==> src/rtl/mux_sel_arbiter.sv <==
// mux_sel_arbiter
// Two-source round-robin arbiter with burst hold. It sits in front of a 2:1
// mux, drives the mux select and captures the mux output into a registered
// valid/ready output stage. A source keeps the grant for up to BURST
// transfers while the other source is waiting. A source that is alone keeps
// streaming without limit.

module mux_sel_arbiter #(
  parameter int WIDTH = 9,
  parameter int BURST = 4
) (
  input  logic             clk,
  input  logic             rst_n,
  input  logic             a_valid,
  output logic             a_ready,
  input  logic             b_valid,
  output logic             b_ready,
  output logic             sel,
  input  logic [WIDTH-1:0] mux_out,
  output logic [WIDTH-1:0] out_data,
  output logic             out_valid,
  input  logic             out_ready,
  output logic             busy
);

  typedef enum logic [1:0] {
    IDLE    = 2'd0,
    GRANT_A = 2'd1,
    GRANT_B = 2'd2
  } state_e;

  // Counter value at which the active source must give way to a waiting peer.
  localparam logic [3:0] LAST_BEAT = 4'(BURST - 1);

  state_e           state_q, state_d;
  logic             sel_q, sel_d;
  logic             lastGrantB_q, lastGrantB_d;
  logic [3:0]       burstCnt_q, burstCnt_d;
  logic             outValid_q, outValid_d;
  logic [WIDTH-1:0] outData_q, outData_d;

  logic space;
  logic xferA, xferB;
  logic grantA, grantB;

  // The output register can take a word when it is empty or being drained.
  // Ready depends only on state and on the output stage, never on the
  // incoming valids, so the two sources cannot form a combinational loop
  // through the arbiter.
  always_comb begin
    space   = !outValid_q || out_ready;
    a_ready = (state_q == GRANT_A) && space;
    b_ready = (state_q == GRANT_B) && space;
    xferA   = a_valid && a_ready;
    xferB   = b_valid && b_ready;
  end

  // Next-state logic for the grant FSM. grantA and grantB request entry into a
  // grant state. Every entry sets sel, records the winner for round-robin and
  // clears the burst counter. Because sel is registered, mux_out stays stable
  // for the whole grant.
  always_comb begin
    state_d      = state_q;
    sel_d        = sel_q;
    lastGrantB_d = lastGrantB_q;
    burstCnt_d   = burstCnt_q;
    grantA       = 1'b0;
    grantB       = 1'b0;

    case (state_q)
      IDLE: begin
        grantA = a_valid && (!b_valid || lastGrantB_q);
        grantB = b_valid && (!a_valid || !lastGrantB_q);
      end
      GRANT_A: begin
        if ((xferA && (burstCnt_q == LAST_BEAT) && b_valid) || (!a_valid && b_valid)) begin
          grantB = 1'b1;
        end else if (!a_valid) begin
          state_d    = IDLE;
          burstCnt_d = 4'd0;
        end else if (xferA && (burstCnt_q != LAST_BEAT)) begin
          burstCnt_d = burstCnt_q + 4'd1;
        end
      end
      GRANT_B: begin
        if ((xferB && (burstCnt_q == LAST_BEAT) && a_valid) || (!b_valid && a_valid)) begin
          grantA = 1'b1;
        end else if (!b_valid) begin
          state_d    = IDLE;
          burstCnt_d = 4'd0;
        end else if (xferB && (burstCnt_q != LAST_BEAT)) begin
          burstCnt_d = burstCnt_q + 4'd1;
        end
      end
      default: begin
        state_d    = IDLE;
        burstCnt_d = 4'd0;
      end
    endcase

    if (grantA) begin
      state_d      = GRANT_A;
      sel_d        = 1'b0;
      lastGrantB_d = 1'b0;
      burstCnt_d   = 4'd0;
    end else if (grantB) begin
      state_d      = GRANT_B;
      sel_d        = 1'b1;
      lastGrantB_d = 1'b1;
      burstCnt_d   = 4'd0;
    end
  end

  // The output stage loads the mux word on any accepted transfer. Otherwise it
  // empties once the consumer takes the word. The data is left untouched
  // until a new word replaces it.
  always_comb begin
    outValid_d = outValid_q;
    outData_d  = outData_q;
    if (xferA || xferB) begin
      outValid_d = 1'b1;
      outData_d  = mux_out;
    end else if (out_ready) begin
      outValid_d = 1'b0;
    end
  end

  // State and output registers. Reset clears any in-flight word at once.
  // lastGrantB resets to 1 so that A wins the first tie.
  always_ff @(posedge clk or negedge rst_n) begin
    if (!rst_n) begin
      state_q      <= IDLE;
      sel_q        <= 1'b0;
      lastGrantB_q <= 1'b1;
      burstCnt_q   <= 4'd0;
      outValid_q   <= 1'b0;
      outData_q    <= '0;
    end else begin
      state_q      <= state_d;
      sel_q        <= sel_d;
      lastGrantB_q <= lastGrantB_d;
      burstCnt_q   <= burstCnt_d;
      outValid_q   <= outValid_d;
      outData_q    <= outData_d;
    end
  end

  assign sel       = sel_q;
  assign out_valid = outValid_q;
  assign out_data  = outData_q;
  assign busy      = (state_q != IDLE);

endmodule

==> config.mk <==
export PLATFORM = asap7
export DESIGN_NAME = mux_sel_arbiter
export DESIGN_NICKNAME = d
export VERILOG_FILES = /design/src/rtl/mux_sel_arbiter.sv
export SDC_FILE = /design/constraint.sdc
export NUM_CORES = 1
export LEC_CHECK = 0
export BUFFER_PORTS_ARGS = -buffer_cell BUFx2_ASAP7_75t_R
export CAP_MARGIN = 20
export CORE_MARGIN = 2
export CORE_UTILIZATION = 57
export CORNER = BC
export DETAILED_ROUTE_END_ITERATION = 8
export GPL_TIMING_DRIVEN = 0
export HOLD_SLACK_MARGIN = 3.0
export PLACE_DENSITY = 0.86
export RECOVER_POWER = 25
export SLEW_MARGIN = 15
export SYNTH_ARGS = -nofsm -noshare
export SYNTH_HDL_FRONTEND = slang
export SYNTH_SLANG_ARGS = --single-unit
==> constraint.sdc <==
# times in ps, capacitances in fF
create_clock -name clk -period 432 [get_ports clk]
set_clock_uncertainty 10 [all_clocks]
set_input_delay 86.4 -clock clk [delete_from_list [all_inputs] [get_ports clk]]
set_output_delay 86.4 -clock clk [all_outputs]
set_load 0.5 [all_outputs]
After elaboration in Yosys (flattened, before gate mapping)
Index checks and enable logic that the tools add are counted.
{"block": "totals", "elab_cells": 72, "input_bits": 14, "out_inout_bits": 14, "register_bits": 18}
{"block": "classes", "reduce_logical": 30, "n_addsub": 1, "n_mux": 24, "n_eq_ne": 11}
{"cell": "two-way mux 4 bit", "n": 8}
{"cell": "!= test 4 bit (second input constant)", "n": 4}
{"cell": "logical AND 1 bit", "n": 14}
{"cell": "two-way mux 2 bit", "n": 6}
{"cell": "one-hot mux 4 bit (3 select lines)", "n": 1}
{"cell": "!= test 5 x 4 -> 1 bit (second input constant)", "n": 2}
{"cell": "AND reduction 5 bit", "n": 2}
{"cell": "logical OR 1 bit", "n": 6}
{"cell": "two-way mux 1 bit", "n": 6}
{"cell": "one-hot mux 2 bit (3 select lines)", "n": 1}
{"cell": "nonzero test 2 bit", "n": 3}
{"cell": "adder 4 x 1 -> 4 bit (second input constant)", "n": 1}
{"cell": "equality test 4 x 2 -> 1 bit (second input constant)", "n": 1}
{"cell": "zero test 1 bit", "n": 4}
{"cell": "!= test 4 x 2 -> 1 bit (second input constant)", "n": 1}
{"cell": "one-hot mux 1 bit (2 select lines)", "n": 2}
{"cell": "!= test 3 bit (second input constant)", "n": 1}
{"cell": "equality test 2 x 1 -> 1 bit (second input constant)", "n": 1}
{"cell": "equality test 2 bit (second input constant)", "n": 1}
{"cell": "zero test 2 bit", "n": 1}

Depth between registers and ports, before layout
Gate-level depths: netlist (run 1).
{"block": "logic_depth", "ltp_word": 11, "mapped_depth": 7, "ltp_nobuf": 5}

Worst setup path before layout (run 1)
Ideal clock, no wire load.
{"block": "synth_path", "kind": "input to register", "start": "input b_valid", "end": "register outData_q[2] (netlist: out_data[2])", "setup_slack_ps": 221.7, "path_stages": 5, "t_arrival_ps": 185.7, "required_time_ps": 407.4, "path_cell_list": "AND3x4 > OAI22x1 > BUFx6f > NAND2x2 > OA21x2"}
{"block": "synth_via", "elab_chain_cells": 2}
{"item": "start: declaration", "line": "16", "text": "input logic b_valid,"}
{"item": "logical AND 1 bit", "line": "55", "text": "xferB = b_valid && b_ready;"}
{"item": "logical OR 1 bit", "line": "120", "text": "if (xferA || xferB) begin"}
{"item": "end signal: assignment", "line": "144", "text": "outData_q <= outData_d;"}
{"item": "end: declaration", "line": "40", "text": "logic [WIDTH-1:0] outData_q, outData_d;"}
No other way between the ends.
A chain may end at the register's enable or synchronous reset.

Worst setup path in the final report (run 1)
{"block": "layout_path", "start": "register state_q[1]", "end": "output b_ready"}
{"block": "layout_via", "elab_chain_cells": 2}
{"item": "start: declaration", "line": "35", "text": "state_e state_q, state_d;"}
{"item": "start signal: assignment", "line": "139", "text": "state_q <= state_d;"}
{"item": "equality test 2 bit", "line": "53", "text": "b_ready = (state_q == GRANT_B) && space;"}
{"item": "logical AND 1 bit", "line": "53"}
{"item": "end: declaration", "line": "17", "text": "output logic b_ready,"}
No other way between the ends.

==> results of run 1 <==
stage by stage:
step                      worst slack, ps  cells
after detailed placement              192    184
after global routing                  186    188
after CTS                             191    188
final                                 192    188
after global placement                192    184
after floorplan                       222    121
path summary, 6_finish.rpt:
path / startpoint / cells past startpoint / slack [ps] / endpoint
setup / recovery: state_q[1]$_DFFE_PN0P_ / 4 / 192 / b_ready
hold / removal: out_data[6]$_DFFE_PN0P_ / 2 / 39 / out_data[6]$_DFFE_PN0P_
setup reg to reg: burstCnt_q[0]$_DFFE_PN0P_ / 5 / 229 / burstCnt_q[1]$_DFFE_PN0P_
hold reg to reg: out_data[6]$_DFFE_PN0P_ / 2 / 39 / out_data[6]$_DFFE_PN0P_
max in group asynchronous: rst_n / 1 / 336 / lastGrantB_q$_DFFE_PN1P_
min in group asynchronous: rst_n / 1 / 46 / out_data[4]$_DFFE_PN0P_
cells in the final DEF, fill, tap and decap left out, drive strengths merged, types with 4 or more instances in the layout:
| cell type | count |
|---|---|
| AO21 | 4 |
| OA21 | 13 |
| AO221 | 4 |
| NOR2 | 4 |
| INV | 20 |
| BUF | 34 |
| NAND2 | 16 |
| DFFASRHQN | 18 |
| AND3 | 4 |
| TIEHI | 18 |
power by group:
group          internal [mW]  total (mW)  switching (mW)
clock                 0.0198      0.0394          0.0196
combinational         0.0877       0.160          0.0726
sequential            0.0956       0.119          0.0230
flip-flops by register name, summed over array words and instances (netlist names):
register / cells
burstCnt_q: 4
out_valid: 1
state_q: 2
sel: 1
out_data: 9
lastGrantB_q: 1
worst max-delay path, delay by kind of cell (launching register included):
kind            cells  cell delay [ps]
flops               1               45
buf+inv             3               38
compound gates      1               26
layout make-up:
cell class	instances	area share, %
Timing Repair Buffer	27	10.3
Clock buffer	4	2.05
Multi-Input combinational cell	62	35.4
Buffer	3	2.28
Inverter	20	4.87
Sequential cell	18	35.6
Tap cell	36	5.48
Tie cell	18	4.11
layer usage:
layer	GRT usage (%)	part of all wire (%)	vias up
M7	0	0	-
M6	0	0	0
M5	2.82	7.5	0
M4	1.75	9.5	23
M3	9.17	51	74
M2	8.67	32	590
M1	-	-	425
cells in the mapped netlist (3+ instances only):
cell type	instances
NOR2x1	3
AND4x1	3
DFFASRHQNx1	18
NAND2x1	15
INVx1	17
OA21x2	13
AO221x2	3
AO21x1	3
BUFx6f	3
AND2x2	3
kinds of logic (layout without fill, tap and decap cells):
| kind of cell | after synthesis | after routing | share of synthesized area (%) |
|---|---|---|---|
| AO/OA/AOI/OAI | 28 | 28 | 22.3 |
| buffers and inverters | 23 | 54 | 9.13 |
| other | 1 | 18 | 0.291 |
| flip-flops | 18 | 18 | 45.4 |
| AND/OR/NAND/NOR | 34 | 34 | 22.8 |
==> run metrics, run 1 <==
first-pass GRT wire length=501 µm; LEAKAGE=9.38 nW; Via density=5.91; Synth top area share=45.4%; Hold WC Path Type=flop to flop; Most used DFF post-synth=DFFASRHQNx1; M3 routed WL=156 µm; DR vias=1,112; synthesized instance count=104; clock-pin transition on the worst setup and hold timing paths=23 ps; Distinct cells, synth=28; crit path capture type=primary output; area growth from synthesis to layout=27.7%; Async SR Flop Fraction=100%; Post-Syn Area per Cell=0.144 µm²; DRT Pass-1 Iters=3; antenna-violating nets left=0; routability cong.=0.509; drt total wl=306 µm; Area contributors post-synth=DFFASRHQNx1 45%, OA21x2 8.8%, NAND2x1 8.7%; Setup TNS=0 ps; Synth area leader=DFFASRHQNx1; CTS tree=done; vias in the first global route=1,045; clock tree sinks=18; PostCTS Resize Cnt=0; register cell area after layout=6.82 µm²; Die H=9.13 µm; Pwr per Cell Area=16,600 nW/µm²; sequential area share after synthesis=45.4%; Final Setup Violations=0; Hold Fails Final Rpt=0; CTS Hold Bufs=0; hold_ws=38.9 ps; setup bufs post-CTS=0; # Max-Cap Violations=0; IO Count=28; Max clock buf depth=2; Area after DPL=18.8 µm²; crit path kind=flop to primary output; Critical Path AT=143 ps; Slew Limit Headroom=76.1%; Critical Path Start Type=flop; worst path cell trace=BUFx6f -> INVx2 -> OA211x2 -> BUFx2; min Tclk post-route=240 ps; M4 WL=29 µm; fin area=19.2 µm²; Critical Path Max Stage Delay=45 ps; multi-input logic area=6.78 µm²; Layout fillers=124; Synth Cell Area=15.0 µm²; Initial DRC Count=22; drt drc=0; Max Slew Vio Count=0; H-Tree Level Count=1; worst-skew pair later-pin latency=33 ps; post-layout util=77.7%; Tightest Pin Transition=76.3 ps; Root Buffer=BUFx2; CTS Buf Count=3; YS warnings=1; highest clock rate=4170 MHz; Critical Path RT=336 ps; chip width=9.13 µm; outcome=finished clean; post-layout power=0.318 mW; die area=83.4 µm²; Synth Register Bits=18; Initial Util=60.9%; Tcrit/Tclk final=55.5%; largest net degree at the start of global routing=19; dpl hpwl=249 µm; # diodes=0; I/O Buffers=27; RSZ-0062 raised after global routing=false; remaining global-route overflow=0; Peak VDD IR=0.00729 V; Worst path slowest cell=DFFASRHQNx1; GR Util All Layers=4.58%; fraction of layout cells with a size suffix above 1=43.4%; WL/cell=1.63 µm; M2 wire length=97 µm; crit path max fanout=8; row cnt=18; core box area=24.7 µm²; Nets=167
No activity file was read; power rests on OpenSTA's default activity.
==> inputs of run 2 (changes only) <==
- CORE_UTILIZATION: 57 -> 48
- PLACE_DENSITY: 0.86 -> 0.77
- clock period: 432 -> 220 ps (I/O delays scaled with it)
==> run 2 against run 1 <==
  * Via count fell by 3.2%
  * Utilization fell by 13 points
  * Flip-flop and latch count did not move
  * Die area rose by 10%
  * Register-to-register slack got worse by 210 ps
  * Power rose by 96%
  * Sequential power rose by 96%
  * Clock power rose by 94%
  * Cell count rose by 2.7%
  * First-iteration DRC count rose by 150%
  * Largest cell class unchanged
  * Routed wire length fell by 2.0%
==> run metrics, run 2 (synthesis results as in run 1) <==
outcome=finished clean; Hold Fails Final Rpt=0 (unchanged); most frequent cells in the layout=31 x BUFx2, 18 x DFFASRHQNx1, 18 x TIEHIx1, 17 x INVx1, 15 x NAND2x1; largest net degree at the start of global routing=19 (unchanged); Hold WC Path Type=primary input to flop; crit path capture type=flop; PostCTS Resize Cnt=0 (unchanged); Via density=5.58 (-5.7%); core box area=29.7 µm² (+21%); first-pass GRT wire length=488 µm (-2.6%); dpl hpwl=243 µm (-2.2%); DR vias=1,076 (-3.2%); Peak VDD IR=0.0160 V (+120%); highest clock rate=4870 MHz; clock tree sinks=18 (unchanged); Initial Util=50.5% (-10 points); layer with the highest usage=M3; Critical Path Start Type=flop; Die H=9.59 µm (+5.0%); WL/cell=1.55 µm (-4.5%); Max clock buf depth=2 (unchanged); Tightest Pin Transition=80.3 ps (+3.93 ps); CTS tree=done; min Tclk post-route=205 ps; Critical Path Max Stage Delay=58 ps (+13 ps); IO Count=28 (unchanged); fraction of layout cells with a size suffix above 1=43.8% (+0.37 points); setup bufs post-CTS=0 (unchanged); post-layout power=0.623 mW (+96%); Nets=168 (+0.60%); routability cong.=0.470 (-7.8%); Critical Path RT=230 ps (-105 ps); Final Setup Violations=0 (unchanged); Critical Path AT=215 ps (+72 ps); Worst R2R Setup Slack=15 ps (-214 ps); worst path cell trace=NOR2x1 -> AO221x1 -> AO22x1 -> AND3x1 -> AO221x2; leading cell type in the layout, fill and taps excluded=BUFx2; drt drc=0 (unchanged); number of flip-flops under the largest register name=9 (unchanged); crit path max fanout=6 (-2); Root Buffer=BUFx2; Tcrit/Tclk final=93.3%; RSZ-0062 raised after global routing=false; Slew Limit Headroom=74.9% (-1.2 points); vias in the first global route=1,091 (+4.4%); area growth from synthesis to layout=28.9%; chip width=9.59 µm (+5.0%); clock-pin transition on the worst setup and hold timing paths=23 ps (about the same); Layout fillers=195 (+57%); I/O Buffers=27 (unchanged); CTS Hold Bufs=0 (unchanged); Initial DRC Count=54 (+150%); drt total wl=300 µm (-2.0%); die area=92.0 µm² (+10%); M4 usage=1.26% (-0.49 points); Max Slew Vio Count=0 (unchanged); CTS Buf Count=3 (unchanged); crit path kind=flop to flop; H-Tree Level Count=1 (unchanged); antenna-violating nets left=0 (unchanged); GR Util All Layers=4.07% (-0.52 points); worst-skew pair later-pin latency=33 ps (about the same); M3 usage=8.35% (-0.82 points); row cnt=20 (+2); LEAKAGE=9.42 nW (+0.46%); Setup TNS=0 ps (unchanged); Pwr per Cell Area=32,200 nW/µm² (+94%); # diodes=0 (unchanged); Worst path slowest cell=DFFASRHQNx1; M2 global-route usage=8.03% (-0.63 points); # Max-Cap Violations=0 (unchanged); remaining global-route overflow=0 (unchanged); DRT Pass-1 Iters=3 (unchanged)
-- run 2: changes by cell type in the layout (fill, tap and decap cells not counted) --
| cell | before | now |
|---|---|---|
| BUFx2 | 30 | 31 |
-- run 2: layer usage --
metal / vias up / wire, µm
M4: 26 / 16
M3: 56 / 148
M6: 0 / 0
M2: 567 / 103
M5: 0 / 30
M1: 427 / -
M7: - / 0
-- run 2: cell type report --
cell class,count,area [µm²],area share (%)
Buffer,3,0.437,2.26
Inverter,20,0.933,4.82
Sequential cell,18,6.82,35.2
Multi-Input combinational cell,62,6.78,35.0
Timing Repair Buffer,28,2.04,10.5
Tap cell,40,1.17,6.02
Tie cell,18,0.787,4.07
Clock buffer,4,0.394,2.03
-- run 2: worst paths after layout --
kind | cells past startpoint | end | startpoint
max | 5 | burstCnt_q[2]$_DFFE_PN0P_ | burstCnt_q[0]$_DFFE_PN0P_
min | 2 | out_data[3]$_DFFE_PN0P_ | mux_out[3]
max reg2reg | 5 | burstCnt_q[2]$_DFFE_PN0P_ | burstCnt_q[0]$_DFFE_PN0P_
min reg2reg | 2 | out_data[8]$_DFFE_PN0P_ | out_data[8]$_DFFE_PN0P_
max in group asynchronous | 2 | lastGrantB_q$_DFFE_PN1P_ | rst_n
min in group asynchronous | 2 | out_data[0]$_DFFE_PN0P_ | rst_n
-- run 2: where the power goes --
part | leakage (nW) | total [mW] | switching, mW | internal, mW
clock | 0.283 | 0.0765 | 0.0377 | 0.0389
sequential | 2.09 | 0.233 | 0.0448 | 0.188
combinational | 7.05 | 0.314 | 0.142 | 0.172
total | 9.42 | 0.623 | 0.224 | 0.399
-- run 2: metrics by stage --
step / util, % / hold WS (ps) / setup slack [ps] / instance area [µm²] / instances
finish: 65.1 / 12.7 / 14.7 / 19.4 / 193
global placement: 63.5 / 38.0 / 23.8 / 18.9 / 188
global route: 65.1 / 10.4 / 9.79 / 19.4 / 193
floorplan: - / 8.21 / 33.6 / 15.8 / 121
detailed placement: 63.5 / 38.1 / 21.1 / 18.9 / 188
CTS: 64.9 / 4.85 / 16.0 / 19.3 / 192
-- run 2: critical path, delay by kind of cell, from the launching register on --
| family | cells | cell delay, ps |
|---|---|---|
| AOI/OAI and AO/OA | 3 | 73 |
| DFF | 1 | 58 |
| and+or+nand+nor | 2 | 50 |
==> inputs of run 3 (changes only) <==
- CORE_UTILIZATION: 48 -> 45
- PLACE_DENSITY: 0.77 -> 0.72
==> run 3 against run 2 <==
  * Flip-flop and latch count unchanged
  * Worst setup slack better by 5.0 ps
  * Global-route usage is 0.36 points lower
  * Register-to-register slack better by 5 ps
  * Worst hold slack got worse by 0.20 ps
  * Critical path depth stayed put
  * Critical endpoint unchanged
  * Highest routed layer unchanged
==> run metrics, run 3 (synthesis results as in run 1) <==
outcome=finished clean; Final Setup Violations=0 (unchanged); Initial Util=48.6% (-1.9 points); Initial DRC Count=8 (-85%); die area=95.6 µm² (+3.9%); WL/cell=1.51 µm (-2.7%); Nets=168 (unchanged); Critical Path RT=233 ps (+3 ps); M3 routed WL=149 µm (+0.68%); core box area=30.9 µm² (+3.9%); Max Slew Vio Count=0 (unchanged); Max clock buf depth=2 (unchanged); Die H=9.78 µm (+1.9%); # Max-Cap Violations=0 (unchanged); Tcrit/Tclk final=91.0% (-2.3 points); Pwr per Cell Area=32,000 nW/µm² (-0.57%); routability cong.=0.503 (+7.0%); Peak VDD IR=0.0173 V (+8.3%); M4 WL=23 µm (+44%); Root Buffer=BUFx2; DRT Pass-1 Iters=4 (+1); fraction of layout cells with a size suffix above 1=43.8% (unchanged); Hold WC Path Type=primary input to flop; worst-skew pair later-pin latency=33 ps (about the same); first-pass GRT wire length=478 µm (-2.0%); LEAKAGE=9.42 nW (unchanged); drt total wl=292 µm (-2.7%); Critical Path Start Type=flop; most frequent cells in the layout=31 x BUFx2, 18 x DFFASRHQNx1, 18 x TIEHIx1, 17 x INVx1, 15 x NAND2x1; # diodes=0 (unchanged); vias in the first global route=1,019 (-6.6%); H-Tree Level Count=1 (unchanged); GR Util All Layers=3.71% (-0.36 points); number of flip-flops under the largest register name=9 (unchanged); IO Count=28 (unchanged); crit path kind=flop to flop; area growth from synthesis to layout=28.9% (unchanged); Worst R2R Setup Slack=20 ps (+5 ps); Slew Limit Headroom=76.5% (+1.6 points); Layout fillers=186 (-4.6%); Hold Fails Final Rpt=0 (unchanged); chip width=9.78 µm (+1.9%); DR vias=1,090 (+1.3%); dpl hpwl=237 µm (-2.4%); crit path capture type=flop; Setup TNS=0 ps (unchanged); Tightest Pin Transition=75.2 ps (-5.02 ps); CTS tree=done; drt drc=0 (unchanged); min Tclk post-route=200 ps (-4.97 ps); post-layout util=62.6% (-2.5 points); DR top layer=M5; leading cell type in the layout, fill and taps excluded=BUFx2; M2 wire length=100 µm (-2.9%); largest net degree at the start of global routing=19 (unchanged); Critical Path AT=213 ps (-2 ps); CTS Buf Count=3 (unchanged); row cnt=20 (unchanged); I/O Buffers=27 (unchanged); clock-pin transition on the worst setup and hold timing paths=22 ps (about the same); Via density=5.65 (+1.3%); remaining global-route overflow=0 (unchanged); clock tree sinks=18 (unchanged); crit path max fanout=6 (unchanged); antenna-violating nets left=0 (unchanged); RSZ-0062 raised after global routing=false; highest clock rate=4990 MHz (+2.5%)
-- run 3: report_power, final --
part	switching (mW)	leakage [nW]	total (mW)	internal [mW]
Clock	0.0375	0.283	0.0764	0.0389
Sequential	0.0432	2.09	0.231	0.188
Combinational	0.140	7.05	0.312	0.172
-- run 3: through the flow --
step / hold slack [ps] / setup WS, ps / cell area [µm²] / power (mW) / cells
after detailed placement: 38.1 / 23.2 / 18.9 / 0.551 / 188
after floorplan: 8.21 / 33.6 / 15.8 / 0.467 / 121
after global routing: 10.4 / 12.9 / 19.4 / 0.647 / 193
after CTS: 4.84 / 20.1 / 19.3 / 0.626 / 192
after global placement: 38.0 / 23.5 / 18.9 / 0.547 / 188
final: 12.5 / 19.7 / 19.4 / 0.620 / 193
-- run 3: layout make-up --
| cell class | instances | area (µm²) | share of cell area [%] |
|---|---|---|---|
| Timing Repair Buffer | 28 | 2.04 | 10.5 |
| Tap cell | 40 | 1.17 | 6.02 |
| Buffer | 3 | 0.437 | 2.26 |
| Inverter | 20 | 0.933 | 4.82 |
| Clock buffer | 4 | 0.394 | 2.03 |
| Sequential cell | 18 | 6.82 | 35.2 |
| Multi-Input combinational cell | 62 | 6.78 | 35.0 |
| Tie cell | 18 | 0.787 | 4.07 |
-- run 3: critical path: stages (launching register included) --
cell,delay [ps]
DFFASRHQNx1,57
NOR2x1,24
AO221x1,28
AO22x1,18
AND3x1,25
AO221x2,27
-- run 3: final timing paths --
| kind | cells after the start | startpoint | to |
|---|---|---|---|
| worst max-delay path | 5 | burstCnt_q[0]$_DFFE_PN0P_ | burstCnt_q[2]$_DFFE_PN0P_ |
| worst min-delay path | 2 | mux_out[6] | out_data[6]$_DFFE_PN0P_ |
| worst max register to register | 5 | burstCnt_q[0]$_DFFE_PN0P_ | burstCnt_q[2]$_DFFE_PN0P_ |
| worst min register to register | 2 | out_data[4]$_DFFE_PN0P_ | out_data[4]$_DFFE_PN0P_ |
| max in group asynchronous | 2 | rst_n | lastGrantB_q$_DFFE_PN1P_ |
| min in group asynchronous | 2 | rst_n | out_data[2]$_DFFE_PN0P_ |
-- run 3: timing repair --
item / 4_1_cts / 5_1_grt
endpoints found under the hold margin: 0 / 2
resized for setup: 0 / 0
hold buffers: 0 / 1
setup buffers: 0 / 0
-- run 3: layer usage --
| metal | up-vias | track usage, % |
|---|---|---|
| M1 | 427 | - |
| M2 | 582 | 7.18 |
| M3 | 57 | 7.31 |
| M4 | 24 | 2.03 |
| M5 | 0 | 1.65 |
| M6 | 0 | 0 |
| M7 | - | 0 |
